Note: the PDK is modified. The flow below ran on ASAP7 with modified .lib files, in which the cells' delays, pin capacitances and power were randomly rescaled. The results are therefore not those of the original ASAP7. The other PDK files (.lef, .gds, wire RC) are unchanged.

[src/rtl/rr_step_sequencer.sv]
// rr_step_sequencer: control-step generator for register-register ALU
// instructions. It fetches through PC/MAR/MDR, loads IR and decodes the
// ra/rb/rc fields into one-hot register selects. It also drives the ALU
// opcode and the Z/HI/LO strobes.
// Optional feature macro: RR_SEQ_MULDIV_EN adds a two-step LO/HI writeback
// for the multiply and divide opcodes. Without it those opcodes trap as illegal.
module rr_step_sequencer #(
  parameter int               DATA_W  = 32,
  parameter int               OPC_W   = 5,
  parameter int               REG_W   = 4,
  parameter int               NREG    = 16,
  parameter int               R0_ZERO = 1,
  parameter logic [OPC_W-1:0] MUL_OPC = 5'b01111,
  parameter logic [OPC_W-1:0] DIV_OPC = 5'b10000
) (
  input  logic              clk,
  input  logic              clr,
  input  logic              start,
  input  logic              mem_rdy,
  input  logic [DATA_W-1:0] ir,
  output logic              PCout,
  output logic              incPC,
  output logic              PCin,
  output logic              MARin,
  output logic              Read,
  output logic              MDRin,
  output logic              MDRout,
  output logic              IRin,
  output logic              Yin,
  output logic              Zin,
  output logic              ZLowOut,
  output logic              ZHighOut,
  output logic              HIin,
  output logic              LOin,
  output logic [NREG-1:0]   Rin,
  output logic [NREG-1:0]   Rout,
  output logic [OPC_W-1:0]  opcode,
  output logic              busy,
  output logic              done,
  output logic              err
);

  localparam int LOW_W = DATA_W - OPC_W - 3 * REG_W;

  typedef enum logic [3:0] {
    S_IDLE, S_T0, S_T1, S_T2, S_T3, S_T4, S_T5, S_ILL
`ifdef RR_SEQ_MULDIV_EN
    , S_T5_MD, S_T6
`endif
  } state_e;

  state_e state_q, state_d;
  logic   pc_first_q, pc_first_d;

  // IR fields: the opcode sits at the top, followed by ra, rb and rc.
  logic [OPC_W-1:0] ir_opc;
  logic [REG_W-1:0] ra, rb, rc;
  logic             unused_ir_low;

  assign ir_opc        = ir[DATA_W-1 -: OPC_W];
  assign ra            = ir[DATA_W-OPC_W-1 -: REG_W];
  assign rb            = ir[DATA_W-OPC_W-REG_W-1 -: REG_W];
  assign rc            = ir[DATA_W-OPC_W-2*REG_W-1 -: REG_W];
  assign unused_ir_low = ^ir[LOW_W-1:0];

  // A field value at or above NREG selects no register at all.
  function automatic logic [NREG-1:0] sel_onehot(input logic [REG_W-1:0] f);
    logic [NREG-1:0] v;
    v = '0;
    for (int i = 0; i < NREG; i++) begin
      if (f == REG_W'(i)) v[i] = 1'b1;
    end
    return v;
  endfunction

  logic opc_is_md;
  logic opc_illegal;
  assign opc_is_md = (ir_opc == MUL_OPC) || (ir_opc == DIV_OPC);
`ifdef RR_SEQ_MULDIV_EN
  assign opc_illegal = (ir_opc > DIV_OPC);
`else
  assign opc_illegal = (ir_opc > DIV_OPC) || opc_is_md;
`endif

  // State register with synchronous clear.
  always_ff @(posedge clk) begin
    // NOTE: sequential state uses non-blocking assignments, so every flop samples pre-edge values.
    if (clr) begin
      state_q    <= S_IDLE;
      pc_first_q <= 1'b0;
    end else begin
      state_q    <= state_d;
      pc_first_q <= pc_first_d;
    end
  end

  // Next-state logic. PCin is marked for only the first T1 cycle.
  always_comb begin
    state_d    = state_q;
    pc_first_d = (state_q == S_T0);
    case (state_q)
      S_IDLE:  if (start) state_d = S_T0;
      S_T0:    state_d = S_T1;
      S_T1:    if (mem_rdy) state_d = S_T2;
      S_T2:    state_d = S_T3;
      S_T3:    state_d = opc_illegal ? S_ILL : S_T4;
`ifdef RR_SEQ_MULDIV_EN
      S_T4:    state_d = opc_is_md ? S_T5_MD : S_T5;
      S_T5_MD: state_d = S_T6;
      S_T6:    state_d = S_IDLE;
`else
      S_T4:    state_d = S_T5;
`endif
      S_T5:    state_d = S_IDLE;
      S_ILL:   state_d = S_IDLE;
      default: state_d = S_IDLE;
    endcase
  end

  // Moore output decode. Every strobe follows the current state.
  always_comb begin
    // NOTE: every output gets a default before the case, so no latch is inferred.
    PCout    = 1'b0;
    incPC    = 1'b0;
    PCin     = 1'b0;
    MARin    = 1'b0;
    Read     = 1'b0;
    MDRin    = 1'b0;
    MDRout   = 1'b0;
    IRin     = 1'b0;
    Yin      = 1'b0;
    Zin      = 1'b0;
    ZLowOut  = 1'b0;
    ZHighOut = 1'b0;
    HIin     = 1'b0;
    LOin     = 1'b0;
    Rin      = '0;
    Rout     = '0;
    opcode   = '0;
    busy     = (state_q != S_IDLE);
    done     = 1'b0;
    err      = 1'b0;
    case (state_q)
      S_T0: begin
        PCout = 1'b1;
        MARin = 1'b1;
        incPC = 1'b1;
        Zin   = 1'b1;
      end
      S_T1: begin
        ZLowOut = 1'b1;
        PCin    = pc_first_q;
        Read    = 1'b1;
        MDRin   = 1'b1;
      end
      S_T2: begin
        MDRout = 1'b1;
        IRin   = 1'b1;
      end
      S_T3: begin
        Rout = sel_onehot(rb);
        Yin  = 1'b1;
      end
      S_T4: begin
        Rout   = sel_onehot(rc);
        opcode = ir_opc;
        Zin    = 1'b1;
      end
      S_T5: begin
        ZLowOut = 1'b1;
        Rin     = sel_onehot(ra);
        // R0 is hard-wired to zero, so a load of R0 is dropped.
        if (R0_ZERO != 0) Rin[0] = 1'b0;
        done    = 1'b1;
      end
`ifdef RR_SEQ_MULDIV_EN
      S_T5_MD: begin
        ZLowOut = 1'b1;
        LOin    = 1'b1;
      end
      S_T6: begin
        ZHighOut = 1'b1;
        HIin     = 1'b1;
        done     = 1'b1;
      end
`endif
      S_ILL:   err = 1'b1;
      default: ;
    endcase
  end

endmodule
[config.mk]
export PLATFORM = asap7
export DESIGN_NAME = rr_step_sequencer
export DESIGN_NICKNAME = d
export VERILOG_FILES = /design/src/rtl/rr_step_sequencer.sv
export SDC_FILE = /design/constraint.sdc
export NUM_CORES = 1
export LEC_CHECK = 0
export BUFFER_PORTS_ARGS = -buffer_cell BUFx2_ASAP7_75t_R
export CAP_MARGIN = 10
export CORE_ASPECT_RATIO = 0.6
export CORE_MARGIN = 1.5
export CORE_UTILIZATION = 39
export CORNER = TC
export CTS_BUF_LIST = BUFx8_ASAP7_75t_R
export DETAILED_ROUTE_END_ITERATION = 12
export PLACE_DENSITY = 0.83
export SLEW_MARGIN = 40
export SYNTH_ARGS = -nofsm -noshare
export SYNTH_HDL_FRONTEND = slang
export SYNTH_SLANG_ARGS = --single-unit
export TC_NLDM_LIB_FILES = /design/modified/asap7sc7p5t_AO_RVT_TT_nldm_211120.lib /design/modified/asap7sc7p5t_INVBUF_RVT_TT_nldm_220122.lib /design/modified/asap7sc7p5t_OA_RVT_TT_nldm_211120.lib /design/modified/asap7sc7p5t_SIMPLE_RVT_TT_nldm_211120.lib /design/modified/asap7sc7p5t_SEQ_RVT_TT_nldm_220123.lib
[constraint.sdc]
# times in ps, capacitances in fF
create_clock -name clk -period 220 [get_ports clk]
set_input_delay 22 -clock clk [delete_from_list [all_inputs] [get_ports clk]]
set_output_delay 22 -clock clk [all_outputs]
set_load 5 [all_outputs]
[asap7_excerpts/config.mk]
# From asap7/config.mk (excerpt)
# The design's config.mk overrides what is set with ?=.
export DONT_USE_CELLS          = *x1p*_ASAP7* *xp*_ASAP7*
export DONT_USE_CELLS          += SDF* ICG*
export PLACE_DENSITY ?= 0.60
export MIN_ROUTING_LAYER       ?= M2
export MIN_CLK_ROUTING_LAYER   ?= M4
export MAX_ROUTING_LAYER       ?= M7
[asap7_excerpts/tech.lef]
# From asap7/lef/asap7_tech_1x_201209.lef (excerpt)
LAYER M1
  TYPE ROUTING ;
  DIRECTION VERTICAL ;
  PITCH 0.036 ;
  WIDTH 0.018 ;
END M1
LAYER M2
  TYPE ROUTING ;
  DIRECTION HORIZONTAL ;
  WIDTH 0.018 ;
  PITCH 0.045 0.036 ;
END M2
LAYER M3
  TYPE ROUTING ;
  DIRECTION VERTICAL ;
  PITCH 0.036 ;
  WIDTH 0.018 ;
END M3
LAYER M4
  TYPE ROUTING ;
  DIRECTION HORIZONTAL ;
  PITCH 0.048 ;
  WIDTH 0.024 ;
END M4
LAYER M5
  TYPE ROUTING ;
  DIRECTION VERTICAL ;
  PITCH 0.048 ;
  WIDTH 0.024 ;
END M5
LAYER M6
  TYPE ROUTING ;
  DIRECTION HORIZONTAL ;
  PITCH 0.064 ;
  WIDTH 0.032 ;
END M6
LAYER M7
  TYPE ROUTING ;
  DIRECTION VERTICAL ;
  PITCH 0.064 ;
  WIDTH 0.032 ;
  TYPE ROUTING ;
  DIRECTION VERTICAL ;
END M7
# From asap7/lef/asap7sc7p5t_28_R_1x_220121a.lef (excerpt)
SITE asap7sc7p5t
  CLASS CORE ;
  SIZE 0.054 BY 0.270 ;
END asap7sc7p5t
[asap7_excerpts/setRC.tcl]
# From asap7/setRC.tcl (excerpt)
# kohm/um and fF/um, for estimates until the routed wires are extracted.
set_layer_rc -layer M2 -resistance 4.62311E-02 -capacitance 1.84542E-01
set_layer_rc -layer M3 -resistance 3.63251E-02 -capacitance 1.53955E-01
set_layer_rc -layer M4 -resistance 2.03083E-02 -capacitance 1.89434E-01
set_layer_rc -layer M5 -resistance 1.93005E-02 -capacitance 1.71593E-01
set_layer_rc -layer M6 -resistance 1.18619E-02 -capacitance 1.76146E-01
set_layer_rc -layer M7 -resistance 1.25311E-02 -capacitance 1.47030E-01
set_wire_rc -signal -resistance 3.23151E-02 -capacitance 1.73323E-01
set_wire_rc -clock -resistance 5.13971E-02 -capacitance 1.44549E-01
[asap7_excerpts/modified/cells.lib]
/* modified .lib (not the original values) */
/* Excerpt of the modified library that the flow read. Cells: for some kinds of gate, the type with
   the most total area after synthesis of the first run. Some cells of the worst setup path after
   layout of the first run are included. Some of that path's arcs have their delay table, with only
   the index points near the path's slews and loads. Further tables are examples, with their first
   few index points only. Units and nominal conditions, the same in each file, are given once. Other
   cells, attributes and tables are omitted. */
/* /design/modified/asap7sc7p5t_AO_RVT_TT_nldm_211120.lib (modified) */
library (asap7sc7p5t_AO_RVT_TT_nldm_211120) {
  delay_model : table_lookup;
  capacitive_load_unit (1,ff);
  leakage_power_unit : "1pW";
  time_unit : "1ps";
  voltage_unit : "1V";
  input_threshold_pct_fall : 50;
  input_threshold_pct_rise : 50;
  nom_voltage : 0.7;
  output_threshold_pct_fall : 50;
  output_threshold_pct_rise : 50;
  slew_lower_threshold_pct_fall : 10;
  slew_lower_threshold_pct_rise : 10;
  slew_upper_threshold_pct_fall : 90;
  slew_upper_threshold_pct_rise : 90;
  lu_table_template (delay_template_7x7_x1) {
    variable_1 : input_net_transition;
    variable_2 : total_output_net_capacitance;
  }
  cell (AO21x1_ASAP7_75t_R) {
    area : 0.08748;
    leakage_power () {
      value : 122.546;
    }
    pin (Y) {
      direction : output;
      function : "(A1 * A2) + (B)";
      timing () {
        related_pin : "A1";
        timing_sense : positive_unate;
        timing_type : combinational;
        cell_rise (delay_template_7x7_x1) {
          index_1 ("5, 10, 20");
          index_2 ("0.72, 1.44, 2.88");
          values ( \
            "16.4919, 19.7289, 25.6107", \
            "17.5878, 20.8231, 26.6996", \
            "19.6007, 22.8395, 28.7279" \
          );
        }
      }
    }
    pin (A1) {
      direction : input;
      capacitance : 0.556025;
    }
    pin (A2) {
      direction : input;
      capacitance : 0.57002;
    }
    pin (B) {
      direction : input;
      capacitance : 0.570737;
    }
  }
}
/* /design/modified/asap7sc7p5t_INVBUF_RVT_TT_nldm_220122.lib (modified) */
library (asap7sc7p5t_INVBUF_RVT_TT_nldm_211120) {
  lu_table_template (delay_template_7x7_x1) {
    variable_1 : input_net_transition;
    variable_2 : total_output_net_capacitance;
  }
  cell (BUFx2_ASAP7_75t_R) {
    area : 0.0729;
    leakage_power () {
      value : 129.605;
    }
    pin (Y) {
      direction : output;
      function : "A";
      timing () {
        related_pin : "A";
        timing_sense : positive_unate;
        timing_type : combinational;
        cell_rise (delay_template_7x7_x1) {
          index_1 ("10, 20");
          index_2 ("2.88, 5.76, 11.52");
          values ( \
            "12.2228, 15.6095, 21.9386", \
            "14.0333, 17.3443, 23.6719" \
          );
        }
      }
    }
    pin (A) {
      direction : input;
      capacitance : 0.657163;
    }
  }
  cell (INVx1_ASAP7_75t_R) {
    area : 0.04374;
    leakage_power () {
      value : 49.1124;
    }
    pin (Y) {
      direction : output;
      function : "!A";
    }
    pin (A) {
      direction : input;
      capacitance : 0.533138;
    }
  }
  cell (INVx3_ASAP7_75t_R) {
    area : 0.0729;
    pin (Y) {
      direction : output;
      function : "!A";
      timing () {
        related_pin : "A";
        timing_sense : negative_unate;
        timing_type : combinational;
        cell_rise (delay_template_7x7_x1) {
          index_1 ("20, 40");
          index_2 ("5.76, 11.52");
          values ( \
            "9.4, 13.5769", \
            "12.7624, 17.7657" \
          );
        }
      }
    }
    pin (A) {
      direction : input;
      capacitance : 1.5195;
    }
  }
}
/* /design/modified/asap7sc7p5t_OA_RVT_TT_nldm_211120.lib (modified) */
library (asap7sc7p5t_OA_RVT_TT_nldm_211120) {
  lu_table_template (delay_template_7x7_x1) {
    variable_1 : input_net_transition;
    variable_2 : total_output_net_capacitance;
  }
  cell (OA211x2_ASAP7_75t_R) {
    area : 0.11664;
    pin (Y) {
      direction : output;
      function : "(A1 * B * C) + (A2 * B * C)";
      timing () {
        related_pin : "A2";
        timing_sense : positive_unate;
        timing_type : combinational;
        cell_rise (delay_template_7x7_x1) {
          index_1 ("20, 40, 80");
          index_2 ("2.88, 5.76");
          values ( \
            "32.7931, 39.4075", \
            "38.1324, 44.7634", \
            "45.7171, 52.4511" \
          );
        }
      }
    }
    pin (A1) {
      direction : input;
      capacitance : 0.600353;
    }
    pin (A2) {
      direction : input;
      capacitance : 0.635797;
    }
    pin (B) {
      direction : input;
      capacitance : 0.484389;
    }
    pin (C) {
      direction : input;
      capacitance : 0.497478;
    }
  }
  cell (OA21x2_ASAP7_75t_R) {
    area : 0.10206;
    leakage_power () {
      value : 140.479;
    }
    pin (Y) {
      direction : output;
      function : "(A1 * B) + (A2 * B)";
    }
    pin (A1) {
      direction : input;
      capacitance : 0.682261;
    }
    pin (A2) {
      direction : input;
      capacitance : 0.719416;
    }
    pin (B) {
      direction : input;
      capacitance : 0.704364;
    }
  }
}
/* /design/modified/asap7sc7p5t_SIMPLE_RVT_TT_nldm_211120.lib (modified) */
library (asap7sc7p5t_SIMPLE_RVT_TT_nldm_211120) {
  lu_table_template (delay_template_7x7_x1) {
    variable_1 : input_net_transition;
    variable_2 : total_output_net_capacitance;
  }
  power_lut_template (power_template_7x7_x1) {
    variable_1 : input_transition_time;
    variable_2 : total_output_net_capacitance;
  }
  cell (AND3x1_ASAP7_75t_R) {
    area : 0.08748;
    leakage_power () {
      value : 87.6612;
    }
    pin (Y) {
      direction : output;
      function : "(A * B * C)";
      internal_power () {
        related_pin : "C";
        rise_power (power_template_7x7_x1) {
          index_1 ("5, 10");
          index_2 ("0.72, 1.44");
          values ( \
            "0.0865348, 0.0903096", \
            "0.0836892, 0.087291" \
          );
        }
      }
    }
    pin (A) {
      direction : input;
      capacitance : 0.60155;
    }
    pin (B) {
      direction : input;
      capacitance : 0.564075;
    }
    pin (C) {
      direction : input;
      capacitance : 0.563336;
    }
  }
  cell (AND3x2_ASAP7_75t_R) {
    area : 0.10206;
    pin (Y) {
      direction : output;
      function : "(A * B * C)";
      timing () {
        related_pin : "C";
        timing_sense : positive_unate;
        timing_type : combinational;
        cell_rise (delay_template_7x7_x1) {
          index_1 ("10, 20, 40");
          index_2 ("1.44, 2.88");
          values ( \
            "27.1121, 31.0043", \
            "28.7299, 32.6143", \
            "31.6555, 35.584" \
          );
        }
      }
    }
    pin (A) {
      direction : input;
      capacitance : 0.602267;
    }
    pin (B) {
      direction : input;
      capacitance : 0.561821;
    }
    pin (C) {
      direction : input;
      capacitance : 0.595796;
    }
  }
  cell (NAND2x1_ASAP7_75t_R) {
    area : 0.08748;
    leakage_power () {
      value : 114.957;
    }
    pin (Y) {
      direction : output;
      function : "(!A) + (!B)";
      timing () {
        related_pin : "A";
        timing_sense : negative_unate;
        timing_type : combinational;
        cell_rise (delay_template_7x7_x1) {
          index_1 ("5, 10");
          index_2 ("0.72, 1.44, 2.88");
          values ( \
            "6.64134, 8.53843, 12.2386", \
            "7.7392, 9.69856, 13.3864" \
          );
        }
      }
    }
    pin (A) {
      direction : input;
      capacitance : 0.881263;
    }
    pin (B) {
      direction : input;
      capacitance : 0.881395;
    }
  }
  cell (NOR3x1_ASAP7_75t_R) {
    area : 0.16038;
    leakage_power () {
      value : 70.2645;
    }
    pin (Y) {
      direction : output;
      function : "(!A * !B * !C)";
      timing () {
        related_pin : "A";
        timing_sense : negative_unate;
        timing_type : combinational;
        cell_rise (delay_template_7x7_x1) {
          index_1 ("5, 10, 20");
          index_2 ("0.72, 1.44, 2.88");
          values ( \
            "8.70518, 11.5435, 17.057", \
            "9.98459, 12.9017, 18.3741", \
            "12.2616, 15.6162, 21.112" \
          );
        }
      }
      internal_power () {
        related_pin : "C";
        rise_power (power_template_7x7_x1) {
          index_1 ("5, 10, 20");
          index_2 ("0.72, 1.44, 2.88");
          values ( \
            "0.792711, 0.793846, 0.796546", \
            "0.788703, 0.791454, 0.793236", \
            "0.783996, 0.786323, 0.790404" \
          );
        }
      }
    }
    pin (A) {
      direction : input;
      capacitance : 1.47374;
    }
    pin (B) {
      direction : input;
      capacitance : 1.4316;
    }
    pin (C) {
      direction : input;
      capacitance : 1.38342;
    }
  }
  cell (OR3x1_ASAP7_75t_R) {
    area : 0.08748;
    leakage_power () {
      value : 100.762;
    }
    pin (Y) {
      direction : output;
      function : "(A) + (B) + (C)";
      timing () {
        related_pin : "A";
        timing_sense : positive_unate;
        timing_type : combinational;
        cell_rise (delay_template_7x7_x1) {
          index_1 ("5, 10");
          index_2 ("0.72, 1.44, 2.88");
          values ( \
            "9.18024, 11.2918, 15.3047", \
            "10.3365, 12.4441, 16.4633" \
          );
        }
      }
    }
    pin (A) {
      direction : input;
      capacitance : 0.561934;
    }
    pin (B) {
      direction : input;
      capacitance : 0.525409;
    }
    pin (C) {
      direction : input;
      capacitance : 0.525681;
    }
  }
  cell (TIELOx1_ASAP7_75t_R) {
    area : 0.04374;
    leakage_power () {
      value : 2.41716;
    }
    pin (L) {
      direction : output;
      function : "0";
    }
  }
}
/* /design/modified/asap7sc7p5t_SEQ_RVT_TT_nldm_220123.lib (modified) */
library (asap7sc7p5t_SEQ_RVT_TT_nldm_220123) {
  lu_table_template (delay_template_7x7) {
    variable_1 : input_net_transition;
    variable_2 : total_output_net_capacitance;
  }
  power_lut_template (passive_power_template_7x1) {
    variable_1 : input_transition_time;
  }
  cell (DFFHQNx1_ASAP7_75t_R) {
    area : 0.2916;
    leakage_power () {
      value : 257.305;
    }
    pin (QN) {
      direction : output;
      function : "IQN";
      timing () {
        related_pin : "CLK";
        timing_sense : non_unate;
        timing_type : rising_edge;
        cell_fall (delay_template_7x7) {
          index_1 ("5, 10, 20");
          index_2 ("1.44, 2.88, 5.76");
          values ( \
            "33.9215, 39.4931, 47.8187", \
            "35.0856, 40.6577, 48.9836", \
            "37.2784, 42.8494, 51.1773" \
          );
        }
      }
    }
    pin (CLK) {
      direction : input;
      capacitance : 0.579178;
      internal_power () {
        when : "(!D * !QN)";
        fall_power (passive_power_template_7x1) {
          index_1 ("5, 10, 20");
          values ( \
            "0.608267, 0.604629, 0.598376" \
          );
        }
      }
    }
    pin (D) {
      direction : input;
      capacitance : 0.681763;
    }
    ff (IQN,IQNN) {
      clocked_on : "CLK";
      next_state : "!D";
    }
  }
}
(results with the modified .lib)
Word-level counts from Yosys, hierarchy flattened
Index checks and enable logic that the tools add are counted.

Bits in registers: 5. Logic and storage cells: 131.

Magnitude comparators: 1. Equal/unequal tests: 56. Mux-type cells: 63. Reduce and logical (&&, ||, !) cells: 9.

Operators by type and width (count): == test 4 bit (second input constant) (24); == test 4 x 3 -> 1 bit (second input constant) (16); 2-to-1 mux 1 bit (56); == test 4 x 2 -> 1 bit (second input constant) (8); one-hot mux 16 bit (2 select lines) (1); one-hot mux 4 bit (6 select lines) (1); == test 4 x 1 -> 1 bit (second input constant) (4); 2-to-1 mux 16 bit (1); logical NOT 4 bit (3); 2-to-1 mux 4 bit (2); == test 5 x 4 -> 1 bit (second input constant) (1); == test 5 bit (second input constant) (1); > comparator 5 bit (second input constant) (1); 2-to-1 mux 5 bit (1); inequality test 2 bit (second input constant) (2); nonzero test 4 bit (1); OR reduction 2 bit (2); logical OR 1 bit (2); 2-to-1 mux 2 bit (1); AND reduction 2 bit (1).

Logic depth before layout (Yosys ltp)
Gate-level depths: netlist of the first run.

Depth in word-level cells: 5. Depth in mapped cells: 6.

Worst setup path before layout of the first run
OpenSTA, ideal clock, no wires.

Path kind: register to output. Start: register state_q[0]. End: output Rin[11]. Arrival: 178.3 ps. Data required time: 198.0 ps. Slack: 19.7 ps. Cell stages (with the launch flop): 7. Buffers on the path: 1. Cell sequence: DFFHQNx1 -> INVx2 -> BUFx4f -> OR3x1 -> INVx2 -> AND3x1 -> AND3x1.

Word-level cells in the longest chain between the ends: 2.

RTL lines: start: declaration (line 52) `state_e state_q, state_d;`; start signal: assignment (line 92) `state_q <= state_d;`; == test 4 x 3 -> 1 bit (line 143) `case (state_q)`; 2-to-1 mux 16 bit (line 143); end: declaration (line 35) `output logic [NREG-1:0] Rin,`.

Every way passes these cells.

Final worst setup path of the first run
Start: register state_q[0]. End: output Rout[11].

Word-level cells in the longest chain between the ends: 2.

RTL lines: == test 4 x 3 -> 1 bit (line 143); one-hot mux 16 bit (2 select lines) (*) (line 143); end: declaration (line 36) `output logic [NREG-1:0] Rout,`.

Every way passes the cells marked *; elsewhere a longest branch is shown, timed or not.

The excerpt's cells in the synthesized netlist of the first run
Cells by type: AND3x1 (count 14, area of all instances 1.225 µm²); DFFHQNx1 (count 4, area of all instances 1.166 µm²); NOR3x1 (count 7, area of all instances 1.123 µm²); BUFx2 (count 12, area of all instances 0.875 µm²); OR3x1 (count 7, area of all instances 0.612 µm²); AO21x1 (count 5, area of all instances 0.437 µm²); AND3x2 (count 4, area of all instances 0.408 µm²); INVx1 (count 8, area of all instances 0.350 µm²); NAND2x1 (count 4, area of all instances 0.350 µm²); OA21x2 (count 3, area of all instances 0.306 µm²); OA211x2 (count 2, area of all instances 0.233 µm²); TIELOx1 (count 1, area of all instances 0.044 µm²); types not in the excerpt (13) (count 44, area of all instances 4.301 µm²); all cells (count 115, area of all instances 11.431 µm²).

Cell delays on the worst setup path of the routed design of the first run
Loads are pin plus wire capacitance. Wire resistance can move a delay away from a plain table lookup.

Path kind: register to output. Launch clock arrival: 21.8 ps.

Arcs: DFFHQNx1 (arc CLK->QN, transitions rise->fall, input wire delay 0.0 ps, input transition 4.9 ps, fanout 4, load 3.62 fF, arc delay 41.5 ps); INVx3 (arc A->Y, transitions fall->rise, input wire delay 0.2 ps, input transition 27.4 ps, fanout 12, load 9.13 fF, arc delay 12.9 ps); AND4x2 (arc D->Y, transitions rise->rise, input wire delay 0.6 ps, input transition 18.7 ps, fanout 4, load 2.66 fF, arc delay 38.7 ps); OA211x2 (arc A2->Y, transitions rise->rise, input wire delay 0.2 ps, input transition 20.7 ps, fanout 4, load 3.05 fF, arc delay 33.2 ps); AND3x2 (arc C->Y, transitions rise->rise, input wire delay 0.3 ps, input transition 20.6 ps, fanout 1, load 0.83 fF, arc delay 27.2 ps); BUFx2 (arc A->Y, transitions rise->rise, input wire delay 0.1 ps, input transition 11.2 ps, fanout 1, load 5.25 fF, arc delay 14.9 ps).

Arrival: 192.3 ps. Data required time: 198.0 ps. Slack: 5.7 ps.

(results with the modified .lib)
==> results of run 1 <==
-- worst max-delay path, cell delays in order, from the launching register on --
cell and delay (ps):
DFFHQNx1 42, INVx3 13, AND4x2 39, OA211x2 33, AND3x2 27, BUFx2 15
-- routing by layer --
layer | track usage (%) | up-vias | part of all wire, %
M4 | 3.44 | 52 | 12
M7 | 0 | - | 0
M6 | 0 | 0 | 0
M2 | 12.8 | 614 | 35
M5 | 4.03 | 0 | 11
M1 | - | 532 | -
M3 | 11.3 | 119 | 41
-- cell usage after synthesis --
library cell  instances
BUFx4f                1
AO21x1                5
AND3x1               14
OA31x2                1
TIELOx1               1
OA211x2               2
NOR3x1                7
NOR2x1                9
OR5x1                 1
AND4x1                5
BUFx2                12
BUFx6f                1
OR3x1                 7
DFFHQNx1              4
AND3x2                4
OR4x1                 4
OR3x2                 1
AND2x2               10
AOI21x1               3
INVx1                 8
OA21x2                3
AND5x1                3
NAND2x1               4
INVx2                 4
OR2x2                 1
-- through the flow --
stage                     utilization (%)  total power (µW)  cells  setup slack, ps  cell area [µm²]
final                                62.3               138    214             5.72             17.6
after global routing                 62.3               142    214             2.06             17.6
after CTS                            62.2               138    214             4.55             17.5
after detailed placement             60.3              91.2    211             27.7             17.0
after global placement               60.3              90.4    211             27.8             17.0
after floorplan                         -              75.5    118             19.7             11.6
-- logic make-up (layout without fill, tap and decap cells) --
kind of cell	Yosys count	after routing	synth area share, %
buf+inv	26	92	15.1
other cells	1	4	0.383
flops	4	4	10.2
compound gates	14	14	13.5
simple gates	70	70	60.8
-- power by group through the flow --
stage	clock, µW	combinational (µW)	sequential [µW]
final	46.3	62.5	28.8
after global routing	48.3	65.1	28.9
after CTS	46.7	62.4	28.7
after detailed placement	0	62.2	29.0
after global placement	0	61.4	28.9
after floorplan	0	45.8	29.6
-- path summary, 6_finish.rpt --
check / endpoint / depth (start not counted) / slack (ps) / startpoint
worst min-delay path: state_q[2] / 3 / 22 / clr
worst max register to register: state_q[1] / 4 / 81 / state_q[1]
worst max-delay path: Rout[11] / 5 / 6 / state_q[0]
worst min register to register: state_q[0] / 2 / 60 / state_q[0]
-- state kept, by name, summed over array words and instances, names as in the netlist --
name,flops
state_q,3
pc_first_q,1
-- cell type report --
type / count / share of cell area (%)
Multi-Input combinational cell: 84 / 48.5
Timing Repair Buffer: 77 / 32.5
Sequential cell: 4 / 6.64
Tap cell: 30 / 4.98
Inverter: 12 / 3.40
Clock buffer: 3 / 2.99
Tie cell: 4 / 0.996
==> results.md, run 1 <==
- Sequential power share: 20.9%
- Hold Buf Count CTS: 0
- Die Area: 71.9 µm²
- 1st-iter DRT viols: 14
- Post-CTS Resized: 0
- DR vias/cell: roughly 6.2
- Vias post-DR: 1,317
- Rows: 15
- Most common cell after layout, fill and taps aside: BUFx2
- Internal power: 81.2 µW
- Post-route ant nets: 0
- M4 WL: 46 µm
- Post-layout net count: 222
- Sink Count: 4
- Post-CTS Setup Inserts: 0
- Outcome: complete, no violations
- RSZ-0062 raised after global routing: no
- Total track usage: 6.39%
- Drt wl/cell: 1.80 µm
- Drt pass-1 iters: 3
- Hold Crit Class: primary input to flop
- Setup TNS: 0 ps
- Ys Warns: 1
- Top post-synthesis cells by area: AND3x1 11%, DFFHQNx1 10%, NOR3x1 9.8%
- Sequential cell area: 1.17 µm²
- Min Tclk post-route: 214 ps
- Clk_skew: 0.300 ps
- PortBufs: 70
- Largest net degree at the start of global routing: 13
- Worst setup SP type: flop
- Footprint of the multi-input gates: 8.51 µm²
- Num ports: 90
- Top-area cell type share of the netlist area: 10.7%
- Max FO, Critical Path: 12
- Synthesized area: 11.4 µm²
- M2 wire length: 137 µm
- Number of global-route vias before repair: 1,237
- Clock Latency Late Sink: 22 ps
- HPWL after DPL: around 340 µm
- Clock Power Share: 33.7%
- H-Tree Level Count: 1
- Syn-to-layout area delta: 53.7%
- Core ar.: 28.2 µm²
- Initial core utilization: between 40% and 50%
- Worst-Margin Slew: 42.5 ps
- CTS tree: done
- Distinct cell type count after synthesis: 25
- Relative slew slack: 86.7%
- Final Cycle Share: 97.4%
- Crit path DAT: 192 ps
- Area leader, netlist: AND3x1
- Avg Cell Area, Syn: 0.0994 µm²
- Routed WL: 386 µm
- Drc violations: 0
- CTS buffer count: 3
- Clk slew on worst S/H paths: 5 ps
- ANT cells: 0
- Fmax: 4670 MHz
- RePlAce Congestion: 0.528
- Max-cap violation count: 0
- DR WL M3: ~160 µm
- Hold Vio Cnt, Final: 0
- Final setup vio count: 0
- Cells after Synth: 115
- Die Ht: 7.19 µm
- Most frequent cells in the layout: 70 x BUFx2, 14 x AND3x1, 10 x AND2x2, 9 x NOR2x1, 8 x INVx1
- Psw: 56.4 µW
- Share of cells above drive strength 1: 58.2%
- CTS root buffer: BUFx8
- Final slew viol count: 0
- Switching Fraction: 41.0%
- Static power due to leakage: 0.0170 µW
- Synth Register Bits: 4
- Post-synthesis sequential area ratio: about a tenth
- Global-route wire length before repair: 586 µm
- Critical path capture point type: output port
- GRT overflow: 0
- Hold WS: 22.2 ps
- Crit path required time: 198 ps
- Crit Path Class: flop to output port
- Peak supply drop: 0.00196 V
- Die W: 9.99 µm
- Fillers: 149
- CTS Buffer Depth: 2
- Gate power share: 45.4%
- Power Dens Cells: 7830 nW/µm²
Note: power is estimated with default switching activity, not from simulation.
==> inputs of run 2 (changes only) <==
Settings changed: PLACE_DENSITY 0.83 to 0.89.
(results with the modified .lib)
==> results.md, run 2 (synthesis results as in run 1) <==
- Outcome: complete, no violations
- Clock Power Share: 34.1%
- Max FO, Critical Path: 12
- Drc violations: 0
- Max-cap violation count: 0
- Routing usage on M3: around 11%
- Final slew viol count: 0
- Critical path capture point type: output port
- Gate power share: 45.7%
- Syn-to-layout area delta: 54.3%
- Final setup vio count: 0
- Most frequent cells in the layout: 70 x BUFx2, 14 x AND3x1, 10 x AND2x2, 9 x NOR2x1
- CP Launch Point: state_q[0]
- R2R Path Start: state_q[1]
- ANT cells: 0
- Global-route wire length before repair: 572 µm
- Min Tclk post-route: approximately 220 ps
- Hold Buf Count CTS: 0
- Switching Fraction: 41.3%
- GR Util M4: 2.26%
- Post-layout net count: 223
- Crit Path Class: flop to output port
- Most common cell after layout, fill and taps aside: BUFx2
- CTS Buffer Depth: 2
- Static power due to leakage: 0.0171 µW
- Max FFs per register: 3
- CTS buffer count: 3
- Clock Latency Late Sink: around 22 ps
- HPWL after DPL: 332 µm
- RSZ-0062 raised after global routing: no
- Die W: 9.99 µm
- Share of cells above drive strength 1: between 50% and 60%
- CTS tree: done
- Place WS: 21.5 ps
- Die Ht: 7.19 µm
- Final worst slack: 4.22 ps
- Largest net degree at the start of global routing: 13
- Hold WS: around 22 ps
- Fin area: 17.6 µm²
- Number of global-route vias before repair: 1,251
- Hold path start: clr
- Hold Crit Class: primary input to flop
- Drt pass-1 iters: 2
- PortBufs: 70
- Routed WL: about 380 µm
- Total track usage: 6.25%
- Core ar.: 28.2 µm²
- GRT overflow: 0
- Vias post-DR: 1,390
- Sink Count: 4
- Peak supply drop: 0.00170 V
- Post-layout util: 62.5%
- Hold Vio Cnt, Final: 0
- Final Cycle Share: a little over nine tenths
- Psw: around 58 µW
- Internal power: about 82 µW
- Num ports: 90
- Crit path DAT: 194 ps
- Power Dens Cells: about 7900 nW/µm²
- Crit path required time: 198 ps
- Rows: 15
- Biggest regs: state_q: 3 flops, pc_first_q: 1 flops
- DR vias/cell: 6.47
- Post-Place Cell Area: 17.0 µm²
- Clk_skew: 0.367 ps
- Clk slew on worst S/H paths: 5 ps
- GRT busiest layer: M2
- Drt wl/cell: 1.77 µm
- CTS root buffer: BUFx8
- Worst setup SP type: flop
- Setup TNS: 0 ps
- Die Area: 71.9 µm²
- Biggest register: state_q
- Worst-Margin Slew: 42.5 ps
- H-Tree Level Count: 1
- Post-route ant nets: 0
- Sequential power share: 20.2%
- Fmax: around 4600 MHz
- M2 Usage GRT: 12.4%
- Initial core utilization: 40.5%
- RePlAce Congestion: 0.497
- Relative slew slack: 86.7%
- 1st-iter DRT viols: 38
## run 2: cell types whose count changed in the layout (fill, tap and decap cells not counted)
cell	delta
INVx2	+1
INVx3	-1
BUFx3	+1
## run 2: power by group through the flow
stage                     sequential (µW)  combinational [µW]  clock, µW
final                                28.1                63.7       47.5
after global routing                 28.2                66.3       49.3
after CTS                            28.1                63.7       47.5
after detailed placement             29.3                61.7          0
after global placement               29.2                61.4          0
after floorplan                      29.6                45.8          0
## run 2: worst max-delay path: stages (launching register included)
cell and delay, ps:
DFFHQNx1 31, BUFx3 13, INVx2 12, AND4x1 35
AO21x1 32, AND3x2 31, BUFx2 15
## run 2: repair_timing
action | CTS | global route
endpoints found under the hold margin | 0 | 0
setup buffers | 1 | 0
pin swaps | 0 | 1
gates resized for setup | 0 | 1
setup endpoints to repair | 4 | 6
## run 2: layer usage
layer	wire (µm)	vias up
M1	-	534
M2	121	656
M3	161	135
M4	39	65
M5	56	0
M6	0	0
M7	0	-
## run 2: final cells by class
class / count / area, µm²
multi-input cells: 84 / 8.51
repair buffers: 78 / 5.80
inverters: 12 / 0.583
well taps: 30 / 0.875
flip-flops and latches: 4 / 1.17
fillers: 151 / 10.6
clock buffers: 3 / 0.525
tie cells: 4 / 0.175
## run 2: per-stage QoR
step	total power (µW)	instances
3_3_place_gp	90.7	211
2_1_floorplan	75.5	118
4_1_cts	139	215
5_1_grt	144	215
3_5_place_dp	91.0	211
6_report	139	215
## run 2: path summary, 6_finish.rpt
kind                 to  slack (ps)  depth (start not counted)
max            Rout[11]           4                          6
min          state_q[0]          22                          3
max reg2reg  state_q[1]          82                          4
min reg2reg  state_q[0]          59                          3
==> inputs of run 3 (changes only) <==
Settings changed: BUFFER_PORTS_ARGS -buffer_cell BUFx2_ASAP7_75t_R to -buffer_cell BUFx4_ASAP7_75t_R.
(results with the modified .lib)
==> results.md, run 3 (synthesis results as in run 1) <==
- Peak supply drop: roughly 0.0023 V
- Critical path cell sequence: AND2x2, AO21x1, OA211x2, AND3x2, BUFx4
- Fmax: 4540 MHz
- Relative slew slack: 87.4%
- Worst R2R Path Depth: 4
- Static power due to leakage: around 0.023 µW
- Syn-to-layout area delta: 75.5%
- Worst setup SP type: flop
- Share of cells above drive strength 1: 59.8%
- Clock Latency Late Sink: 22 ps
- RSZ-0062 raised after global routing: yes
- RePlAce Congestion: 0.462
- Worst-Margin Slew: 40.2 ps
- Global-route wire length before repair: 673 µm
- Hold Vio Cnt, Final: 0
- Rows: 15
- Die Area: 71.9 µm²
- Outcome: complete, but fails checks
- CTS tree: done
- Final Cycle Share: 100%
- Final slew viol count: 0
- Post-layout util: just over 70%
- Fin area: ~20 µm²
- Crit path DAT: 198 ps
- Hold Buf Count CTS: 0
- Post-Place Cell Area: 19.0 µm²
- Slowest stage delay, CP: 46 ps
- CTS Buffer Depth: 2
- Die Ht: 7.19 µm
- Crit path required time: roughly 200 ps
- Min Tclk post-route: 220 ps
- Drt wl/cell: 2.06 µm
- Most common cell after layout, fill and taps aside: BUFx4
- Max-cap violation count: 0
- Drc violations: 0
- Post-route ant nets: 0
- Hold Crit Class: primary input to flop
- Hold path cells: 3
- Final setup vio count: 3
- GRT overflow: 0
- Fillers: roughly 130
- Sequential cell area: ~1.2 µm²
- Total track usage: between 7 and 8%
- Number of global-route vias before repair: 1,391
- Largest net degree at the start of global routing: 13
- Max FO, Critical Path: 4
- Vias post-DR: 1,465
- Core ar.: 28.2 µm²
- Routed WL: ~450 µm
- Die W: roughly 10 µm
- CTS buffer count: 3
- Biggest register: state_q
- Critical-path top delay cell: DFFHQNx2
- H-Tree Level Count: 1
- Critical path capture point type: output port
- Num ports: 90
- DR vias/cell: 6.69
- ANT cells: 0
- Biggest regs: state_q: 3 flops, pc_first_q: 1 flops
- CTS root buffer: BUFx8
- Footprint of the multi-input gates: 8.50 µm²
- Post-layout net count: 227
- Power Dens Cells: 7460 nW/µm²
- HPWL after DPL: 364 µm
- Max FFs per register: 3
- Drt pass-1 iters: 3
- Most frequent cells in the layout: 70 x BUFx4, 14 x AND3x1, 12 x BUFx3, 10 x AND2x2, 9 x NOR2x1
- Final worst slack: -0.341 ps
- Failing checks: negative setup slack
- Sink Count: 4
- Clk slew on worst S/H paths: 5 ps
- Initial core utilization: 40.5%
- 1st-iter DRT viols: 40
- Clk_skew: 0.510 ps
- Crit Path Class: flop to output port
- PortBufs: 70
run 3: cell count changes in the layout (fill, tap and decap cells not counted):
| cell | delta |
|---|---|
| DFFHQNx2 | +2 |
| AND4x2 | -1 |
| BUFx3 | +4 |
| BUFx4 | +70 |
| INVx2 | -1 |
| AND4x1 | +1 |
| BUFx2 | -70 |
| DFFHQNx1 | -2 |
| INVx3 | +1 |
run 3: power by group:
part / switching (µW) / leakage [µW] / internal (µW) / total [µW]
Combinational: 44.5 / 0.0215 / 27.9 / 72.4
Clock: 12.7 / 0.000680 / 35.0 / 47.7
Sequential: 2.52 / 0.00112 / 26.9 / 29.5
Total: 59.7 / 0.0233 / 89.8 / 150
run 3: per-stage QoR:
stage          instances  hold WS [ps]  power, µW  setup TNS (ps)  setup WS, ps
6_report             219          24.4        150          -0.600        -0.341
4_1_cts              218          23.8        148               0          2.15
2_1_floorplan        118          34.3       75.5               0          19.7
3_5_place_dp         210          48.4       96.4               0          11.6
5_1_grt              219          25.4        153           -15.0         -2.79
3_3_place_gp         210          48.0       95.5               0          13.4
run 3: final cells by class:
class | count | area share, %
clock buffer | 3 | 2.62
inverter | 12 | 2.98
multi-input combinational | 84 | 42.4
sequential | 4 | 5.96
tap | 30 | 4.36
tie | 4 | 0.872
timing repair buffer | 82 | 40.8
run 3: layer usage:
layer	track usage (%)	vias up	routed length, µm
M3	15.6	142	217
M4	2.48	63	39
M2	12.9	718	138
M7	0	-	0
M5	5.20	0	57
M6	0	0	0
M1	-	542	-
run 3: final timing paths:
kind / start / end / slack [ps]
max reg2reg: state_q[1] / pc_first_q / 90
min: clr / state_q[0] / 24
max: state_q[0] / Rout[11] / -0.3
min reg2reg: state_q[0] / state_q[0] / 62
run 3: critical path, delay by kind of cell (launching register included):
family | cells | cell delay [ps]
AO/OA/AOI/OAI | 2 | 65
buffers and inverters | 1 | 16
AND/OR/NAND/NOR | 2 | 47
flip-flops | 1 | 46
run 3: what timing repair did:
item | CTS | global route
endpoints found under the hold margin | 0 | 0
setup endpoints to repair | 19 | 12
pin swaps | 2 | 2
gates resized for setup | 3 | 0
cloned | 0 | 0
setup buffers | 5 | 1
